<file path="src/rtl/counter_pkg.sv">
// Shared definitions for the modulo counter family: direction encodings and
// the terminal-value helper.
package counter_pkg;

    localparam logic DIR_UP   = 1'b1;
    localparam logic DIR_DOWN = 1'b0;

    // Terminal value is M-1 modulo 2^w, so M=0 selects the full 2^w range.
    function automatic logic [31:0] term_of(input logic [31:0] m, input int w);
        logic [31:0] mask;
        if (w >= 32) begin
            mask = '1;
        end else begin
            mask = (32'd1 << w) - 32'd1;
        end
        return (m - 32'd1) & mask;
    endfunction

endpackage

</file>
<file path="src/rtl/mod_counter_step.sv">
// Combinational next-count and terminal-flag logic for one modulo counter
// channel; shared with multi-channel scan logic.
module mod_counter_step
    import counter_pkg::*;
#(
    parameter int WIDTH = 4
) (
    input  logic [WIDTH-1:0] count_i,
    input  logic [WIDTH-1:0] term_i,
    input  logic             up_i,
    output logic [WIDTH-1:0] next_o,
    output logic             term_hit_o
);

    always_comb begin
        next_o     = count_i;
        term_hit_o = 1'b0;
        if (up_i == DIR_UP) begin
            // >= lets an out-of-range count left by a modulus shrink wrap to 0.
            term_hit_o = (count_i >= term_i);
            next_o     = term_hit_o ? '0 : count_i + 1'b1;
        end else begin
            term_hit_o = (count_i == '0);
            next_o     = (term_hit_o || (count_i > term_i)) ? term_i : count_i - 1'b1;
        end
    end

endmodule

</file>
<file path="src/rtl/mod_counter_ud.sv">
// Up/down modulo-M counter with runtime modulus, clamped load, tc and wrap.
// Define MOD_COUNTER_ONESHOT_EN to halt at the terminal value and raise done.
module mod_counter_ud
    import counter_pkg::*;
#(
    parameter int WIDTH = 4,
    parameter int MOD   = 3
) (
    input  logic             clk,
    input  logic             reset,
    input  logic             en,
    input  logic             up,
    input  logic             load,
    input  logic [WIDTH-1:0] load_val,
    input  logic             mod_wr,
    input  logic [WIDTH-1:0] mod_val,
    output logic [WIDTH-1:0] count,
    output logic [WIDTH-1:0] modulus,
    output logic             tc,
    output logic             wrap,
    output logic             done
);

    logic [WIDTH-1:0] count_q, count_d;
    logic [WIDTH-1:0] mod_q, mod_d;
    logic             wrap_q, wrap_d;
    logic [WIDTH-1:0] term;
    logic [WIDTH-1:0] step_next;
    logic             step_tc;

    assign term = WIDTH'(term_of(32'(mod_q), WIDTH));

    mod_counter_step #(
        .WIDTH(WIDTH)
    ) u_step (
        .count_i   (count_q),
        .term_i    (term),
        .up_i      (up),
        .next_o    (step_next),
        .term_hit_o(step_tc)
    );

`ifdef MOD_COUNTER_ONESHOT_EN
    logic done_q, done_d;

    always_comb begin
        done_d = done_q;
        if (load) begin
            done_d = 1'b0;
        end else if (en && !done_q && step_tc) begin
            done_d = 1'b1;
        end
    end

    always_ff @(posedge clk) begin
        if (reset) begin
            done_q <= 1'b0;
        end else begin
            done_q <= done_d;
        end
    end

    assign done = done_q;
`else
    assign done = 1'b0;
`endif

    assign tc = en && !load && !done && step_tc;

    always_comb begin
        count_d = count_q;
        if (load) begin
            count_d = (load_val > term) ? term : load_val;
        end else if (en && !done) begin
`ifdef MOD_COUNTER_ONESHOT_EN
            // A terminal step parks on the terminal value instead of wrapping.
            if (step_tc) begin
                count_d = (up == DIR_UP) ? term : '0;
            end else begin
                count_d = step_next;
            end
`else
            count_d = step_next;
`endif
        end
    end

    always_comb begin
        mod_d  = mod_wr ? mod_val : mod_q;
        wrap_d = tc;
    end

    always_ff @(posedge clk) begin
        if (reset) begin
            count_q <= '0;
            mod_q   <= WIDTH'(MOD);
            wrap_q  <= 1'b0;
        end else begin
            count_q <= count_d;
            mod_q   <= mod_d;
            wrap_q  <= wrap_d;
        end
    end

    assign count   = count_q;
    assign modulus = mod_q;
    assign wrap    = wrap_q;

endmodule
</file>
<file path="config.mk">
export PLATFORM = ihp-sg13g2
export DESIGN_NAME = mod_counter_ud
export DESIGN_NICKNAME = d
export VERILOG_FILES = /design/src/rtl/counter_pkg.sv /design/src/rtl/mod_counter_step.sv /design/src/rtl/mod_counter_ud.sv
export SDC_FILE = /design/constraint.sdc
export NUM_CORES = 1
export LEC_CHECK = 0
export BUFFER_PORTS_ARGS = -buffer_cell sg13g2_buf_4
export CAP_MARGIN = 20
export CORE_AREA = 18 18 81 84
export CTS_CLUSTER_SIZE = 8
export DETAILED_ROUTE_END_ITERATION = 6
export DIE_AREA = 0 0 99 102
export HOLD_SLACK_MARGIN = 0.15
export PLACE_DENSITY = 0.74
export SYNTH_ARGS = -nofsm -noshare
export SYNTH_HDL_FRONTEND = slang
export SYNTH_SLANG_ARGS = --single-unit
export TNS_END_PERCENT = 30
</file>
<file path="constraint.sdc">
create_clock -name clk -period 1.45 [get_ports clk]
set_input_delay 0.0725 -clock clk [delete_from_list [all_inputs] [get_ports clk]]
set_output_delay 0.0725 -clock clk [all_outputs]
set_load 0.005 [all_outputs]
</file>
## Word level (Yosys, flattened, before mapping)

Cells that the tools add are included.
W data, S select, Z words.

- Register bits after elaboration: 9
- Bits of input ports: 14
- Output and inout bits: 11
- Logic and storage cells: 22

- Add/sub/neg operators: 3
- $lt $le $gt $ge: 3
- Mux-type cells: 7
- Reduce and logical (&&, ||, !) cells: 6

Operators by type and width:

| operator | count |
|---|---|
| $mux W4 | 6 |
| $gt A4 B4 Y1 | 2 |
| $sub A4 B1 Y4 const B | 2 |
| $add A4 B1 Y4 const B | 1 |
| $ge A4 B4 Y1 | 1 |
| $logic_not A4 Y1 | 1 |
| $logic_and A1 B1 Y1 | 2 |
| $reduce_bool A2 Y1 | 1 |
| $logic_not A1 Y1 | 1 |
| $logic_or A1 B1 Y1 | 1 |
| $mux W1 | 1 |

## Longest topological paths before layout

Gate-level depths: netlist of run 1.

- Word-level depth: 7
- Mapped depth: 8
- Depth with buffers taken out: 7

## Modules after synthesis

Synthesis of run 1 repeated with hierarchy kept, for this count alone.

- Cells, all modules: 131
- Area total of the unflattened synthesis: 1672.8 um^2

By module, submodules not included:

| module | instances | cells each | area each (um^2) |
|---|---|---|---|
| mod_counter_ud | 1 | 77 | 1123.1 |
| mod_counter_step | 1 | 54 | 549.7 |

## Worst setup path before layout of run 1

OpenSTA, ideal clock, no wires.

- Path kind: reg2reg
- Start point: register mod_q[0] (netlist: modulus[0])
- End point: register count_q[1] (netlist: count[1])
- Setup time: 0.125 ns
- Data arrival time: 1.190 ns
- Required time: 1.325 ns
- Path slack: 0.134 ns
- Cell stages (with the launch flop): 9
- Period minus slack after synthesis: 1.316 ns
- Cell sequence: dfrbpq_1 > buf_2 > nor2b_1 > o21ai_1 > a221oi_1 > nor4_1 > mux2_1 > a22oi_1 > nand3_1

- Cells in the longest elaborated chain, start to end: 7
- Elaborated cells between the ends (all ways): 11

Ends and longest elaborated chain:

| item | RTL line | RTL |
|---|---|---|
| start, declared | mod_counter_ud.sv:25 | `logic [WIDTH-1:0] mod_q, mod_d;` |
| start signal, assigned | mod_counter_ud.sv:96 | `mod_q <= WIDTH'(MOD);` |
| start signal, assigned | mod_counter_ud.sv:100 | `mod_q <= mod_d;` |
| $sub A4 B1 Y4 * | counter_pkg.sv:16 | `return (m - 32'd1) & mask;` |
| $gt A4 B4 Y1 | mod_counter_step.sv:24 | `next_o = (term_hit_o \|\| (count_i > term_i)) ? term_i : count_i - 1'b1;` |
| $logic_or A1 B1 Y1 | mod_counter_step.sv:24 |  |
| $mux W4 | mod_counter_step.sv:24 |  |
| $mux W4 | mod_counter_step.sv:18 | `if (up_i == DIR_UP) begin` |
| $mux W4 | mod_counter_ud.sv:74 | `end else if (en && !done) begin` |
| $mux W4 * | mod_counter_ud.sv:72 | `if (load) begin` |
| end signal, assigned | mod_counter_ud.sv:99 | `count_q <= count_d;` |
| end, declared | mod_counter_ud.sv:24 | `logic [WIDTH-1:0] count_q, count_d;` |

Every way passes the cells marked *; elsewhere a longest branch is shown, timed or not. The select of a mux whose other input is x is not followed.
A chain may end at the register's enable or synchronous reset.

## Worst setup path after layout of run 1

- Start point: register mod_q[0] (netlist: modulus[0])
- End point: register count_q[2] (netlist: count[2])

Same word-level chain as after synthesis.

==> metrics.cfg, run 1 <==
[outcome]
status=completed

[worst_setup_path]
crit_path_top_delay_cell=nor4_1
slowest_delay_ps=260
required_ps=1500
critPathArrivalTime_ps=1500
path_max_fanout=5
endpoint_kind=flop
critPathLaunchType=flop
path_cells=buf_8 -> buf_1 -> buf_1 -> nand2_1 -> a21oi_1 -> nor4_1 -> nor3_2 -> o21ai_1 -> a21oi_1 -> or4_1
critical_path_class=flop to flop

[timing]
finalCritPeriodShare_pct=100
rsz0062_at_grt=true
report.final.slew_viol_count=0
tightest_slew_ps=245
max_freq_ghz=0.690
setup_viol=0
final.min_clock_period_ps=1450
timing.hold.ws_ps=163
drv_fanout=0
finalHoldViolCount=0
slew_headroom_pct=90.2
clock_skew_ps=4.66

[final_layout]
drive_above_1_share_pct=19.4
syn_to_final_growth_pct=36.1
diodes=0
finalCoreUtilization_pct=66.5
nets=247

[place]
portBuffers=23
hpwl_um=3880
finalWeightedCongestion=0.498

[synthesis]
syn_inst=169
ys_seq_area_share_pct=22.5
synth_largest_area_cell=dfrbpq_1
synth_top_area_share_pct=22.5
yosys_warnings=1
ys_types=31
yosys-top-cells-area=dfrbpq_1, a21oi_1, o21ai_1, a221oi_1, nor2_1
synth_seq_cells=9
netlist_area_um2=1960
avgSynthCellArea_um2=11.6

[pwr]
leakagePower_nw=101
peakVddDrop_mv=7.75
powerDensity_nw_per_um2=427

[route]
drc=0
postRouteAntennaNets=0
wirelength_um=5200
vias=1432
viasPerCell=6.17
drt_iter0_drc=157
drt-wirelength-per-cell_um=22.4
dr.pass1.iters=4

[floorplan]
core_um2=4010
die_h_um=102
rows=17
io_pins=25
initial_core_util_pct=48.8
tap_cells=0
die_x_um=99
fp.dieArea_um2=10100

[grt]
antenna_found_initial=0
grtUsageTotal_pct=7.38
grt_start_max_net_pins=9
grt_pass1_vias=1338
grt_pass1_wl_um=8380
grt_overflow_total=0

[cts]
numCtsBuffers=3
clockBufferDepth=2
cts_sinks=9
clockRootBuffer=buf_2
clk_pin_slew_ps=60
clock_latency_ps=160
cts_max_level=1
cts_tree=built

[min_path]
hp-class=primary input to flop

[run]
maxCapViolCount=0

-- cell usage in the layout, fill, tap and decap left out, drive strengths merged --
master	instances
buf	60
dlygate4sd3	4
a21oi	17
nor2b	5
nand3	4
and3	1
nand2	14
nand2b	10
tiehi	9
tielo	1
nor4	3
nor3	10
mux2	2
and4	2
xnor2	6
a221oi	9
inv	14
or4	1
o21ai	16
or3	1
nand3b	1
and2	4
nor2	18
or2	6
dfrbpq	9
a21o	1
a22oi	4
-- worst max-delay path, delay by kind of cell (launching register included) --
kind | cells | cell delay [ps]
AOI/OAI and AO/OA | 3 | 290
and+or+nand+nor | 4 | 590
DFF | 1 | 220
buffers and inverters | 3 | 230
-- Yosys cell counts --
cell      instances
or2_1             6
a21oi_1          16
tielo             1
xnor2_1           6
dfrbpq_1          9
mux2_1            2
nor3_1            9
or4_1             1
nand3_1           4
o21ai_1          16
buf_4             2
a221oi_1          9
nor3_2            1
nor2_1           18
inv_1            13
tiehi             1
and3_1            1
and4_1            2
buf_8             1
a22oi_1           4
nand2b_1         10
nor4_1            3
nand2_1          14
buf_1             4
and2_1            4
a21oi_2           1
nand3b_1          1
a21o_1            1
or3_1             1
nor2b_1           5
buf_2             3
-- cells by family after synthesis --
| family | Yosys count | share of synthesized area (%) |
|---|---|---|
| other | 2 | 0.741 |
| flip-flops | 9 | 22.5 |
| XOR/XNOR | 6 | 4.45 |
| buffers and inverters | 23 | 9.18 |
| AND/OR/NAND/NOR | 80 | 36.1 |
| AO/OA/AOI/OAI | 47 | 25.1 |
| multiplexers | 2 | 1.85 |
-- metal layers --
layer / GRT usage (%) / vias up / wire [µm]
Metal3: 10.2 / 89 / 2030
Metal5: 0 / - / 0
Metal1: - / 718 / -
Metal2: 19.3 / 625 / 2700
Metal4: 1.03 / 0 / 465
-- where the power goes --
group	total [W]	internal, W	switching, W
Clock	0.000104	0.0000434	0.0000605
Sequential	0.000433	0.000387	0.0000463
Combinational	0.000601	0.000281	0.000320
Total	0.00114	0.000711	0.000427
-- stage by stage --
step	worst slack (ps)	std cells	total power, W	TNS (ps)	instance area (µm²)
6_report	0.439	232	0.00114	0	2670
5_1_grt	-106	232	0.00122	-333	2670
4_1_cts	18.4	224	0.00107	0	2550
3_5_place_dp	93.4	210	0.000935	0	2390
3_3_place_gp	97.9	210	0.000923	0	2390
2_1_floorplan	134	177	0.000772	0	2020
-- worst paths after layout --
kind / start / end / slack (ps) / depth (start not counted)
worst max-delay path: modulus[0]$_SDFFE_PP1P_ / count[2]$_SDFFE_PP0P_ / 0.4 / 10
worst min-delay path: mod_wr / modulus[3]$_SDFFE_PP0P_ / 160 / 3
worst max register to register: modulus[0]$_SDFFE_PP1P_ / count[2]$_SDFFE_PP0P_ / 0.4 / 10
worst min register to register: modulus[3]$_SDFFE_PP0P_ / modulus[3]$_SDFFE_PP0P_ / 450 / 3
-- registers in the layout, summed over array words and instances (netlist names) --
signal	flops
count	4
modulus	4
wrap	1
-- what timing repair did --
action / CTS / global route
resized for setup: 7 / 9
hold buffers: 4 / 0
setup buffers: 6 / 8
setup endpoints to repair: 1 / 5
pin swaps: 4 / 9
hold endpoints to repair: 4 / 0
-- cell type report --
cell class                      count  area, µm²
Inverter                           13       70.8
Fill cell                         203       1340
Clock buffer                        3       27.2
Tie cell                           10       72.6
Timing Repair Buffer               61        670
Sequential cell                     9        452
Multi-Input combinational cell    135       1370
Clock inverter                      1       5.44
(Power assumes the default switching activity.)
==> run 2: changes to the inputs <==
Settings changed: ABC_AREA set to 1, PLACE_DENSITY 0.74 to 0.62.
==> metrics.cfg, run 2 <==
[synthesis]
synth_commonest_cells=nand2_1, inv_1, a21oi_1
ys_seq_area_share_pct=28.7
syn_inst=141
synth_seq_cells=9
yosys-top-cells-area=dfrbpq_1, nand2_1, a21oi_1, inv_1, nand3_1
avgSynthCellArea_um2=10.9
ys_types=20
synth_largest_area_cell=dfrbpq_1
yosys_warnings=1
netlist_area_um2=1530
synth_most_common_cell=nand2_1
synth_flop_cell=dfrbpq_1
synth_top_area_share_pct=28.7

[final_layout]
syn_to_final_growth_pct=43.0
drive_above_1_share_pct=26.6
diodes=0
final_cell_mix=nand2_1, inv_1, buf_4
final_common_cell=nand2_1
nets=207
fillers=252
finalInstanceArea_um2=2200

[pwr]
power_frac_clock_pct=14.1
powerDensity_nw_per_um2=340
p_sw_w=0.000221
power_w=0.000746
p_sw_share_pct=29.6
combPwrFrac_pct=36.5
peakVddDrop_mv=2.76
leakagePower_nw=123
power.internal_w=0.000525
pwr-share-seq_pct=49.3

[timing]
drv_fanout=0
tightest_slew_ps=201
slew_headroom_pct=92.0
clock_skew_ps=4.92
final.min_clock_period_ps=1390
finalHoldViolCount=0
finalCritPeriodShare_pct=95.9
rsz0062_at_grt=true
max_freq_ghz=0.719
report.final.slew_viol_count=0
setup_viol=0

[cts]
cts_max_level=1
clockRootBuffer=buf_2
cts_sinks=9
clockBufferDepth=2
clk_pin_slew_ps=70
numCtsBuffers=3
clock_latency_ps=160
cts_tree=built

[floorplan]
tap_cells=0
io_pins=25
core_um2=4010
die_x_um=99
rows=17
initial_core_util_pct=38.3
die_h_um=102
fp.dieArea_um2=10100

[grt]
antenna_found_initial=0
use_metal3_pct=8.03
grt_pass1_wl_um=6190
grt_busiest_layer=Metal2
metal4_usage_pct=0
grtUsageTotal_pct=5.39
grt.metal2_usage_pct=14.2
grt_pass1_vias=1083
grt_start_max_net_pins=8
grt_overflow_total=0

[worst_setup_path]
crit_family=simple AND/OR/NAND/NOR gates
required_ps=1500
ff2ff_path_depth=14
slowest_delay_ps=210
cp_common_cell=nand2_2
endpoint_kind=flop
critPathArrivalTime_ps=1440
worst-path-buf-inv=1
crit_path_top_delay_cell=dfrbpq_2
path_cells=nor2_2 -> xnor2_1 -> nand2_1 -> nor2b_2 -> nand2_2 -> nand3_1 -> buf_4 -> nand2_2 -> nand2_2 -> nand2_2 -> nand2_2 -> nand2_2 -> nand2_2 -> a21oi_2
path_max_fanout=5
critical_path_class=flop to flop
crit_cells=14
critPathLaunchType=flop

[route]
wirelength_um=3620
viasPerCell=5.30
drt-wirelength-per-cell_um=18.8
vias=1018
drc=0
dr.pass1.iters=4
postRouteAntennaNets=0
drt_iter0_drc=76

[place]
finalWeightedCongestion=0.484
placed_area_um2=1970
portBuffers=23
hpwl_um=2950

[min_path]
hp-class=primary input to flop
hold_path_depth=4

[run]
maxCapViolCount=0

[outcome]
status=completed

## run 2: path summary, 6_finish.rpt
path / start / end / slack (ps)
max: modulus[1]$_SDFFE_PP1P_ / count[3]$_SDFFE_PP0P_ / 60
min: load / count[1]$_SDFFE_PP0P_ / 160
max reg2reg: modulus[1]$_SDFFE_PP1P_ / count[3]$_SDFFE_PP0P_ / 60
min reg2reg: modulus[1]$_SDFFE_PP1P_ / modulus[1]$_SDFFE_PP1P_ / 350
## run 2: power groups by stage
stage	sequential (W)	combinational (W)	clock [W]
final	0.000368	0.000273	0.000106
after global routing	0.000370	0.000308	0.000116
after CTS	0.000368	0.000256	0.000108
after detailed placement	0.000374	0.000232	0
after global placement	0.000374	0.000231	0
after floorplan	0.000371	0.000143	0
## run 2: cell families (layout without fill, tap and decap cells)
group,Yosys count,in the layout,synth area share (%)
xor gates and xnor gates,6,6,5.67
and+or+nand+nor,71,71,38.1
other,2,10,0.946
AOI/OAI and AO/OA,27,27,17.3
buffers and inverters,26,69,9.34
DFF,9,9,28.7
## run 2: worst min-delay path, delay by kind of cell
family                 cells  cell delay (ps)
buffers and inverters      1               80
AND/OR/NAND/NOR            1               40
AO/OA/AOI/OAI              2              100
## run 2: repair_timing
| action | CTS | global route |
|---|---|---|
| resized for setup | 0 | 12 |
| hold buffers | 7 | 0 |
| endpoints found under the setup margin | 1 | 5 |
| hold endpoints to repair | 8 | 0 |
| cloned | 0 | 0 |
| pin swaps | 0 | 10 |
| setup buffers | 2 | 2 |
## run 2: area by class of cell
| class | instances | area [µm²] | area share, % |
|---|---|---|---|
| flip-flops and latches | 9 | 445 | 20.2 |
| multi-input cells | 104 | 976 | 44.5 |
| inverters | 25 | 138 | 6.28 |
| tie cells | 10 | 72.6 | 3.31 |
| clock buffers | 3 | 27.2 | 1.24 |
| repair buffers | 40 | 532 | 24.2 |
| clock inverters | 1 | 5.44 | 0.248 |
## run 2: per-layer routing
| metal | routed length (µm) | up-vias |
|---|---|---|
| Metal2 | 1990 | 443 |
| Metal1 | - | 548 |
| Metal4 | 129 | 0 |
| Metal3 | 1500 | 27 |
| Metal5 | 0 | - |
## run 2: through the flow
stage / util, % / hold slack (ps) / setup TNS [ps] / std cells / worst slack [ps]
global route: 54.8 / 177 / -119 / 192 / -42.5
CTS: 53.2 / 161 / 0 / 190 / 48.5
finish: 54.8 / 163 / 0 / 192 / 59.9
floorplan: - / 122 / 0 / 149 / 123
detailed placement: 49.0 / 239 / 0 / 177 / 25.7
global placement: 49.0 / 238 / 0 / 177 / 73.9
==> run 3: changes to the inputs <==
Settings changed: CAP_MARGIN 20 to unset, PLACE_DENSITY 0.62 to 0.6.
==> metrics.cfg, run 3 (synthesis results as in run 2) <==
[outcome]
status=completed

[timing]
report.final.slew_viol_count=0
finalHoldViolCount=0
setup_tns_ps=0
tightest_slew_ps=215
rsz0062_at_grt=true
max_freq_ghz=0.741
fin_ws_ps=99.9
clock_skew_ps=0.647
finalCritPeriodShare_pct=93.1
setup_viol=0
final.min_clock_period_ps=1350
drv_fanout=0
slew_headroom_pct=91.4

[cts]
cts_sinks=9
cts_tree=built
clk_pin_slew_ps=60
clock_latency_ps=160
clockRootBuffer=buf_2
numCtsBuffers=3
cts_max_level=1
clockBufferDepth=2

[worst_setup_path]
cp_common_cell=nand2_2
crit_family=simple AND/OR/NAND/NOR gates
worst-path-buf-inv=1
critical_path_class=flop to flop
r2r_start=modulus[1]$_SDFFE_PP1P_
r2r-end=count[3]$_SDFFE_PP0P_
ff2ff_path_depth=14
slowest_delay_ps=210
endpoint_kind=flop
required_ps=1490
critPathArrivalTime_ps=1390
critPathLaunchType=flop
path_cells=nor2_2 -> xnor2_1 -> xnor2_1 -> nand2_1 -> nand2_2 -> nand3_1 -> buf_4 -> nand2_2 -> nand2_2 -> nand2_2 -> nand2_2 -> nand2_2 -> nand2_2 -> a21oi_2
path_max_fanout=5
crit_path_top_delay_cell=dfrbpq_2
r2r_slack_ps=100

[route]
postRouteAntennaNets=0
drt-wirelength-per-cell_um=19.3
drc=0
viasPerCell=5.28
drt_iter0_drc=44
dr.pass1.iters=4
vias=1025
wirelength_um=3750

[floorplan]
initial_core_util_pct=38.3
die_x_um=99
fp.dieArea_um2=10100
tap_cells=0
rows=17
die_h_um=102
io_pins=25
core_um2=4010

[grt]
antenna_found_initial=0
grt_pass1_wl_um=6030
grt_start_max_net_pins=8
grtUsageTotal_pct=5.36
grt_overflow_total=0
grt_pass1_vias=1034

[min_path]
worstHoldStart=en
hp-class=primary input to flop
hold_path_depth=4
min_to=count[1]$_SDFFE_PP0P_

[place]
finalWeightedCongestion=0.497
hpwl_um=3090
portBuffers=23
place_ws_ps=23.0

[final_layout]
drive_above_1_share_pct=26.8
seqCellArea_um2=445
final_common_cell=nand2_1
multi_input_area_um2=978
nets=209
diodes=0
syn_to_final_growth_pct=43.4
fillers=263
final_cell_mix=nand2_1, inv_1, buf_4

[run]
maxCapViolCount=0

[pwr]
peakVddDrop_mv=6.78
powerDensity_nw_per_um2=338
leakagePower_nw=120

==> run 3: through the flow <==
step / instance area [µm²] / hold slack, ps / cells / power, W / util, %
2_1_floorplan: 1590 / 122 / 149 / 0.000515 / -
3_3_place_gp: 1980 / 232 / 179 / 0.000608 / 49.4
3_5_place_dp: 1980 / 234 / 179 / 0.000610 / 49.4
4_1_cts: 2110 / 164 / 189 / 0.000719 / 52.6
5_1_grt: 2200 / 186 / 194 / 0.000792 / 54.9
6_report: 2200 / 177 / 194 / 0.000744 / 54.9
==> run 3: where the power goes <==
part,switching [W],total (W),internal (W)
Combinational,0.000147,0.000276,0.000129
Clock,0.0000560,0.0000993,0.0000432
Sequential,0.0000152,0.000370,0.000354
Total,0.000218,0.000744,0.000526
==> run 3: worst max path at each step <==
stage	from	endpoint	slack (ps)	depth (start not counted)
floorplan	modulus[0]$_SDFFE_PP1P_	count[3]$_SDFFE_PP0P_	120	13
global placement	modulus[0]$_SDFFE_PP1P_	count[1]$_SDFFE_PP0P_	80	14
detailed placement	modulus[0]$_SDFFE_PP1P_	count[2]$_SDFFE_PP0P_	20	12
CTS	modulus[0]$_SDFFE_PP1P_	count[2]$_SDFFE_PP0P_	2	11
global route	modulus[0]$_SDFFE_PP1P_	count[3]$_SDFFE_PP0P_	-40	14
finish	modulus[1]$_SDFFE_PP1P_	count[3]$_SDFFE_PP0P_	100	14
==> run 3: tightest hold or removal path, stage by stage <==
cell and delay [ps]:
buf_4 70, nor3_1 40, a21oi_1 60, a21oi_2 60
==> run 3: layout make-up <==
| type | instances | share of cell area [%] |
|---|---|---|
| inverters | 25 | 6.18 |
| tie cells | 10 | 3.30 |
| clock buffers | 3 | 1.24 |
| flip-flops and latches | 9 | 20.2 |
| repair buffers | 42 | 24.4 |
| clock inverters | 1 | 0.247 |
| multi-input cells | 104 | 44.4 |
==> run 3: what timing repair did <==
action	CTS	global route
setup endpoints to repair	0	5
hold endpoints to repair	8	0
setup buffers	0	5
gates resized for setup	0	13
hold buffers	6	0
==> run 3: metal layers <==
metal,track usage [%],part of all wire (%),routed length [µm],vias up
Metal1,-,-,-,548
Metal2,14.0,56,2110,449
Metal3,7.95,41,1530,28
Metal4,0.141,2.8,106,0
Metal5,0,0,0,-
